$ cat src/rtl/fsm_shift_combine_param.sv
// Two-operand shift/combine engine: captures A/B when both are valid, runs SHIFT then COMBINE,
// and holds the 2*DATA_W result under a valid/ready handshake until it is accepted.
module fsm_shift_combine_param #(
    parameter int DATA_W  = 8,
    parameter int SHIFT_W = 3,
    parameter int CNT_W   = 8
) (
    input  logic                  clk,
    input  logic                  reset,
    input  logic                  data_in1_valid,
    input  logic                  data_in2_valid,
    input  logic [DATA_W-1:0]     data_in1,
    input  logic [DATA_W-1:0]     data_in2,
    input  logic [1:0]            mode,
    input  logic [SHIFT_W-1:0]    shamt,
    output logic                  data_in_ready,
    input  logic                  out_ready,
    output logic [2*DATA_W-1:0]   data_out,
    output logic                  output_valid,
    output logic                  busy,
    output logic [CNT_W-1:0]      result_count
);

    localparam int RES_W = 2 * DATA_W;

    typedef enum logic [1:0] {
        ST_IDLE    = 2'd0,
        ST_SHIFT   = 2'd1,
        ST_COMBINE = 2'd2,
        ST_HOLD    = 2'd3
    } state_t;

    state_t               r_state;
    state_t               w_state_next;
    logic [DATA_W-1:0]    r_a;
    logic [DATA_W-1:0]    r_b;
    logic [1:0]           r_mode;
    logic [SHIFT_W-1:0]   r_shamt;
    logic [RES_W-1:0]     r_s;
    logic [RES_W-1:0]     r_data_out;
    logic                 r_valid;
    logic [CNT_W-1:0]     r_count;

    logic                 w_capture;
    logic                 w_load_s;
    logic                 w_load_out;
    logic                 w_accept;
    logic                 w_ready;
    logic                 w_busy;

    logic [RES_W-1:0]     w_cat;
    logic [RES_W-1:0]     w_shl;
    logic [2*RES_W-1:0]   w_dbl;
    logic [RES_W-1:0]     w_rot;
    logic [RES_W-1:0]     w_prod;
    logic [RES_W-1:0]     w_s_next;

    // State register
    always_ff @(posedge clk) begin
        if (!reset) begin
            r_state <= ST_IDLE;
        end else begin
            r_state <= w_state_next;
        end
    end

    // Next-state logic
    always_comb begin
        w_state_next = r_state;
        case (r_state)
            ST_IDLE:    if (data_in1_valid && data_in2_valid) w_state_next = ST_SHIFT;
            ST_SHIFT:   w_state_next = ST_COMBINE;
            ST_COMBINE: w_state_next = ST_HOLD;
            ST_HOLD:    if (out_ready) w_state_next = ST_IDLE;
            default:    w_state_next = ST_IDLE;
        endcase
    end

    // Output / control decode
    always_comb begin
        w_ready    = 1'b0;
        w_busy     = 1'b1;
        w_capture  = 1'b0;
        w_load_s   = 1'b0;
        w_load_out = 1'b0;
        w_accept   = 1'b0;
        case (r_state)
            ST_IDLE: begin
                w_ready   = 1'b1;
                w_busy    = 1'b0;
                w_capture = data_in1_valid && data_in2_valid;
            end
            ST_SHIFT:   w_load_s   = 1'b1;
            ST_COMBINE: w_load_out = 1'b1;
            ST_HOLD:    w_accept   = out_ready;
            default: begin
                w_ready = 1'b0;
                w_busy  = 1'b1;
            end
        endcase
    end

    // Rotation takes the upper half of the doubled operand pair shifted left.
    assign w_cat  = {r_a, r_b};
    assign w_shl  = {{DATA_W{1'b0}}, r_a} << r_shamt;
    assign w_dbl  = {w_cat, w_cat} << r_shamt;
    assign w_rot  = w_dbl[2*RES_W-1:RES_W];
    assign w_prod = {{DATA_W{1'b0}}, r_a} * {{DATA_W{1'b0}}, r_b};

    always_comb begin
        w_s_next = w_cat;
        case (r_mode)
            2'b00:   w_s_next = w_cat;
            2'b01:   w_s_next = w_shl;
            2'b10:   w_s_next = w_rot;
            default: w_s_next = w_prod;
        endcase
    end

    always_ff @(posedge clk) begin
        if (!reset) begin
            r_a        <= '0;
            r_b        <= '0;
            r_mode     <= '0;
            r_shamt    <= '0;
            r_s        <= '0;
            r_data_out <= '0;
            r_valid    <= 1'b0;
            r_count    <= '0;
        end else begin
            if (w_capture) begin
                r_a     <= data_in1;
                r_b     <= data_in2;
                r_mode  <= mode;
                r_shamt <= shamt;
            end
            if (w_load_s) begin
                r_s <= w_s_next;
            end
            if (w_load_out) begin
                r_data_out <= r_s;
                r_valid    <= 1'b1;
            end
            if (w_accept) begin
                r_valid <= 1'b0;
                r_count <= r_count + CNT_W'(1);
            end
        end
    end

    assign data_in_ready = w_ready;
    assign busy          = w_busy;
    assign data_out      = r_data_out;
    assign output_valid  = r_valid;
    assign result_count  = r_count;

endmodule

$ cat config.mk
export PLATFORM = asap7
export DESIGN_NAME = fsm_shift_combine_param
export DESIGN_NICKNAME = d
export VERILOG_FILES = /design/src/rtl/fsm_shift_combine_param.sv
export SDC_FILE = /design/constraint.sdc
export NUM_CORES = 1
export LEC_CHECK = 0
export BUFFER_PORTS_ARGS = -buffer_cell BUFx2_ASAP7_75t_R
export CORE_ASPECT_RATIO = 1.2
export CORE_MARGIN = 1.2
export CORE_UTILIZATION = 56
export CORNER = TC
export CTS_CLUSTER_SIZE = 25
export DETAILED_ROUTE_END_ITERATION = 12
export HOLD_SLACK_MARGIN = 3.0
export PLACE_DENSITY = 0.74
export RECOVER_POWER = 100
export SYNTH_ARGS = -nofsm -noshare
export SYNTH_HDL_FRONTEND = slang
export SYNTH_SLANG_ARGS = --single-unit
$ cat constraint.sdc
# times in ps, capacitances in fF
create_clock -name clk -period 1440 [get_ports clk]
set_input_delay 432 -clock clk [delete_from_list [all_inputs] [get_ports clk]]
set_output_delay 432 -clock clk [all_outputs]
set_load 1 [all_outputs]
==> reports/qor.yml, run 1 <==
post-route-min-period_ps: 711
rsz0062_at_grt: "no"
r2r_cells: 12
slew_headroom_pct: 28.0
max_cap_viol_count: 0
yosys_warnings: 1
io_buffers: 52
synth_xor_area_share_pct: 6.31
clock_latency_ps: 65
cts_tree: "done"
holdPathStages: 2
grt.total_usage_pct: 9.87
placed_area_um2: 89.1
end_kind: "flop"
synth_simple_gate_area_share_pct: 22.1
grt_pass1_vias: 6010
fin_cells: 868
ys_async_sr_fraction_pct: 0
pre_cts_slack_ps: 740
htree_levels: 3
utilization_pct: 59.4
setup_slack_ps: 729
boundaryPins: 53
dp_hpwl_um: 1360
n_antenna_cell: 0
timing.final.setup_violations: 0
nets: 825
start_util_pct: 56.9
hold_viol_final: 0
synth_compound_area_share_pct: 29.0
hold_class: "reg -> reg"
finalCritPeriodShare_pct: 49.4
grt_pass1_wl_um: 2900
cts-buffers-inserted: 9
ir_worst_vdd_uv: 506
ys_top_cells_by_count: "121 x INVx1, 93 x OA211x2, 64 x DFFHQNx1, 58 x NOR2x1, 55 x NAND2x1"
worst_pin_slew_ps: 231
synth_comb_area_leader: "compound AO/OA/AOI/OAI gates"
synth_top_area_cell: "DFFHQNx1"
core-area_um2: 153
syn_nets: 817
syn_to_final_growth_pct: 4.32
cts_resized: 0
dr.pass1.iters: 4
ant_nets: 0
wl_per_cell_um: 2.08
drt_wl_total_um: 1810
cts_sinks: 64
synth_area_um2: 87.1
cts_setup_buffers: 0
gp_congestion: 0.662
worstPathRequired_ps: 1492
rows: 50
cts_hold_buf: 0
crit_fanout: 15
yosysSeqAreaShare_pct: 21.4
ys_ff_latch: 64
drc: 0
die_h_um: 16.1
power_leakage_nw: 84.3
synth_cells: 755
grt_max_degree: 67
crit_type: "reg -> reg"
grt_overflow: 0
status: "complete, no violations"
design_area_um2: 90.9
finalSetupTns_ps: 0
clk_root_buffer_cell: "BUFx4"
worstSetupStartpointType: "flop"
vias_per_cell: 7.69
avgSynthCellArea_um2: 0.115
drv_slew: 0
fin_skew_ps: 4.30
route.vias.total: 6679
yosys-top-cells-area: "DFFHQNx1 21%, OA211x2 12%, FAx1 8.4%"
yosysTopAreaCellShare_pct: 21.4
drtIter0Drc: 258
power.density_nw_per_um2: 1670
cts_buffer_depth: 2
yosysMostFrequentCell: "INVx1"
crit_arrival_ps: 764
die_x_um: 13.8
max_freq_mhz: 1410
yosys.area_share.adder_pct: 9.34
synth_ff_type: "DFFHQNx1"
fillers: 836
die_area_um2: 221
clkSlewWorstSetupHoldPaths_ps: 22
dp.cells: 852
ys_types: 43
drive_above_1_share_pct: 36.6
[worst max-delay path, cell delays in order (launching register included)]
cell and delay [ps]:
DFFHQNx1 120, OR2x2 46, INVx1 12, FAx1 159
XNOR2x2 58, OR2x2 26, FAx1 72, INVx1 47
OR4x1 32, AND5x1 42, AND4x1 31, OA31x2 28
OR4x2 17
[power breakdown]
part | internal (W) | switching [W]
registers | 0.0000579 | 0.00000896
logic | 0.0000234 | 0.0000216
clock network | 0.0000211 | 0.0000188
total | 0.000102 | 0.0000494
[layout make-up]
| type | instances | area [um2] | area share (%) |
|---|---|---|---|
| multi-input cells | 511 | 58.2 | 64.0 |
| flip-flops and latches | 64 | 18.7 | 20.5 |
| inverters | 124 | 5.47 | 6.01 |
| repair buffers | 53 | 3.88 | 4.27 |
| well taps | 100 | 2.92 | 3.21 |
| clock buffers | 15 | 1.71 | 1.88 |
| clock inverters | 1 | 0.0729 | 0.0802 |
[cells in the final DEF (no fill, tap or decap), drive strengths merged, types with 3 or more instances in the layout]
| cell | synthesis | routed |
|---|---|---|
| DFFHQN | 64 | 64 |
| AND2 | 15 | 15 |
| FA | 36 | 36 |
| OR2 | 20 | 20 |
| AND4 | 3 | 3 |
| BUF | 56 | 68 |
| OA211 | 93 | 93 |
| OAI21 | 8 | 8 |
| INV | 124 | 125 |
| NAND2 | 55 | 55 |
| AND3 | 17 | 17 |
| OR3 | 33 | 33 |
| MAJ | 6 | 6 |
| NOR2 | 58 | 58 |
| OA21 | 33 | 33 |
| XNOR2 | 21 | 21 |
| AO32 | 5 | 5 |
| XOR2 | 13 | 13 |
| AND5 | 3 | 3 |
| OR4 | 8 | 8 |
| AO221 | 19 | 19 |
| AO21 | 46 | 46 |
[final timing paths]
check | startpoint | end | slack, ps
worst max register to register | r_a[6] | r_s[14] | 729
worst min register to register | r_s[2] | r_s[2] | 64
worst max-delay path | r_a[6] | r_s[14] | 729
worst min-delay path | r_s[2] | r_s[2] | 64
[state kept, by name, summed over array words and instances (netlist names)]
name	flops
output_valid	1
r_mode	2
r_a	8
r_state	2
result_count	8
r_s	16
r_shamt	3
r_b	8
data_out	16
[per-layer routing]
metal  vias up  wire, um  track usage, %
M1        2502         -               -
M2        3584       607            20.8
M6           0         0               0
M5           0        62            2.80
M7           -         0               0
M4          71       180            2.53
M3         522       957            21.4
[per-stage QoR]
step | hold WS (ps) | power, W
6_report | 64.4 | 0.000152
5_1_grt | 67.6 | 0.000156
4_1_cts | 65.4 | 0.000152
3_5_place_dp | 65.4 | 0.000113
3_3_place_gp | 64.3 | 0.000113
2_1_floorplan | 62.1 | 0.000109
[logic make-up (layout without fill, tap and decap cells)]
kind of cell    after synthesis  count (layout)
simple gates                215             215
flops                        64              64
xor+xnor                     34              34
buf+inv                     180             193
fa+ha+maj                    42              42
compound gates              220             220
Note: power is estimated with default switching activity, not from simulation.
==> run 2, diff against run 1 <==
PLACE_DENSITY = 0.77   (was 0.74)
clock period = 618 ps   (was 1440 ps; I/O delays follow)
==> run 2 against run 1 <==
Flip-flop and latch count did not move; clock-buffer cell count fell by 2; global-route usage fell by 0.12 points; power rose by 150%; register-to-register slack got worse by 720 ps; fmax rose by 17%; clock power rose to 2.5 times the previous value; critical endpoint is now r_s[11]; largest cell class unchanged.
==> reports/qor.yml, run 2 (synthesis gave the netlist of run 1 again) <==
status: "complete, no violations"  # unchanged
slew_headroom_pct: 36.2  # was 28.0%
worstHoldEndpoint: "r_s[2]"  # unchanged
nets: 908  # was 825
layout_common_cells: "121 x INVx1, 93 x OA211x2, 73 x BUFx3, 60 x DFFHQNx1, 56 x BUFx2"  # was 122 x INVx1, 93 x OA211x2, 63 x DFFHQNx1, 58 x NOR2x1, 55 x NAND2x1
worstPathRequired_ps: 670  # was 1492 ps
ant_nets: 0  # unchanged
crit_fanout: 5  # was 15
fin_cells: 951  # was 868
fin_skew_ps: 4.28  # was 4.30 ps
placed_area_um2: 93.5  # was 89.1 um2
wl_per_cell_um: 1.93  # was 2.08 um
clk_root_buffer_cell: "BUFx4"  # unchanged
timing.final.setup_violations: 0  # unchanged
cts_buffer_depth: 2  # unchanged
ir_worst_vdd_uv: 1670  # was 506 uV
p_switching_w: 0.000122  # was 0.0000494 W
r2r_cells: 17  # was 12
seqPwrFrac_pct: 38.4  # was 44.0%
grt_pass1_vias: 6236  # was 6010
end_kind: "flop"  # unchanged
boundaryPins: 53  # unchanged
power_switching_share_pct: 32.0  # was 32.5%
p_int_w: 0.000258  # was 0.000102 W
drc: 0  # unchanged
power_frac_comb_pct: 34.9  # was 29.7%
finalCritPeriodShare_pct: 98.8  # was 49.4%
cp_top_family: "adder cells"  # unchanged
drt_wl_total_um: 1840  # was 1810 um
final_common_cell: "INVx1"  # unchanged
power_leakage_nw: 100  # was 84.3 nW
grt_max_degree: 52  # was 67
hold_viol_final: 0  # unchanged
grt_pass1_wl_um: 2880  # was 2900 um
gp_congestion: 0.666  # was 0.662
dp.cells: 898  # was 852
clkPwrFrac_pct: 26.6  # was 26.3%
crit_chain: "BUFx3 > NOR2x2 > XOR2x2 > XNOR2x2 > OR2x2 > INVx1 > FAx1 > INVx1 > FAx1 > INVx1 > FAx1 > OA22x2 > AO221x1 > AO22x2 > XOR2x2 > AO221x1 > OA211x2"  # was OR2x2 > INVx1 > FAx1 > XNOR2x2 > OR2x2 > FAx1 > INVx1 > OR4x1 > AND5x1 > AND4x1 > OA31x2 > OR4x2
rsz0062_at_grt: "yes"  # was no
die_area_um2: 221  # unchanged
regToRegSetupSlack_ps: 7  # was 729 ps
vias_per_cell: 7.23  # was 7.69
grt.total_usage_pct: 9.75  # was 9.87%
core-area_um2: 153  # unchanged
dp_hpwl_um: 1410  # was 1360 um
crit_path_max_incr_delay_ps: 79  # was 159 ps
whs_ps: 63.4  # was 64.4 ps
holdCritStartpoint: "r_s[2]"  # unchanged
grt_overflow: 0  # unchanged
max_freq_mhz: 1640  # was 1410 MHz
die_h_um: 16.1  # unchanged
drv_slew: 0  # unchanged
hold_class: "reg -> reg"  # unchanged
die_x_um: 13.8  # unchanged
cp_num_buf_inv: 4  # was 2
clkSlewWorstSetupHoldPaths_ps: 22  # about the same
drtIter0Drc: 163  # was 258
rr_startpoint: "r_a[1]"  # was r_a[6]
power.density_nw_per_um2: 3830  # was 1670 nW/um2
drive_above_1_share_pct: 43.7  # was 36.6%
max_cap_viol_count: 0  # unchanged
cts-buffers-inserted: 9  # unchanged
post-route-min-period_ps: 611  # was 711 ps
start_util_pct: 56.9  # unchanged
dr.pass1.iters: 4  # unchanged
worstSetupStartpointType: "flop"  # unchanged
io_buffers: 52  # unchanged
syn_to_final_growth_pct: 13.7  # was 4.32%
crit_type: "reg -> reg"  # unchanged
rows: 50  # unchanged
n_antenna_cell: 0  # unchanged
worst_pin_slew_ps: 204  # was 231 ps
critPathSlowestCell: "FAx1"  # unchanged
htree_levels: 3  # unchanged
design_area_um2: 99.1  # was 90.9 um2
cts_tree: "done"  # unchanged
crit_arrival_ps: 662  # was 764 ps
r2r_end: "r_s[11]"  # was r_s[14]
cts_sinks: 64  # unchanged
route.vias.total: 6875  # was 6679
clock_latency_ps: 64  # was 65 ps
holdPathStages: 2  # unchanged
run 2: cell types whose count changed in the layout (fill, tap and decap cells not counted), moves of 3 or more:
cell      previous run  this run
BUFx6f               0         9
BUFx3                1        73
DFFHQNx2             1         4
DFFHQNx1            63        60
NOR2x2               0         3
NOR2x1              58        55
run 2: worst max-delay path by stage:
stage / start / slack, ps / depth (start not counted) / end
4_1_cts: r_b[3] / 0.7 / 18 / r_s[11]
6_report: r_a[1] / 7 / 17 / r_s[11]
3_5_place_dp: r_b[5] / -15 / 15 / r_s[11]
5_1_grt: r_b[3] / -12 / 17 / r_s[11]
2_1_floorplan: r_a[2] / 1 / 19 / r_s[11]
3_3_place_gp: r_b[5] / -2 / 15 / r_s[11]
run 2: final cells by class:
| class | count | area [um2] |
|---|---|---|
| Clock inverter | 3 | 0.248 |
| Inverter | 124 | 5.47 |
| Tap cell | 100 | 2.92 |
| Multi-Input combinational cell | 511 | 58.4 |
| Sequential cell | 64 | 18.7 |
| Fill cell | 781 | 54.0 |
| Clock buffer | 13 | 1.71 |
| Timing Repair Buffer | 136 | 11.6 |
run 2: power by group through the flow:
stage / clock (W) / combinational [W] / sequential [W]
4_1_cts: 0.000102 / 0.000126 / 0.000146
3_5_place_dp: 0 / 0.000123 / 0.000151
3_3_place_gp: 0 / 0.000122 / 0.000151
2_1_floorplan: 0 / 0.000111 / 0.000144
6_report: 0.000101 / 0.000133 / 0.000146
5_1_grt: 0.000106 / 0.000138 / 0.000146
run 2: repair_timing:
item,4_1_cts,5_1_grt
setup buffers,11,26
pin swaps,9,21
resized for setup,0,8
hold buffers,0,0
setup endpoints to repair,3,5
gates cloned,0,0
run 2: worst register-to-register path, delay by kind of cell, from the launching register on:
kind	cells	stage delay, ps
xor gates and xnor gates	3	106
buffers and inverters	4	93
adders and majority gates	3	146
and+or+nand+nor	2	39
AOI/OAI and AO/OA	5	144
DFF	1	71
run 2: through the flow:
stage | setup WS (ps) | utilization [%] | TNS, ps | power [W]
after floorplan | 1.19 | - | 0 | 0.000255
after global placement | -2.11 | 61.1 | -2.34 | 0.000272
after detailed placement | -15.2 | 61.1 | -31.3 | 0.000274
after CTS | 0.692 | 63.0 | 0 | 0.000374
after global routing | -12.1 | 64.7 | -24.0 | 0.000390
final | 7.49 | 64.7 | 0 | 0.000380
run 2: layer usage:
layer | routed length (um) | global-route usage [%]
M3 | 998 | 21.5
M7 | 0 | 0
M2 | 600 | 20.7
M4 | 186 | 1.91
M6 | 0 | 0
M5 | 49 | 2.85
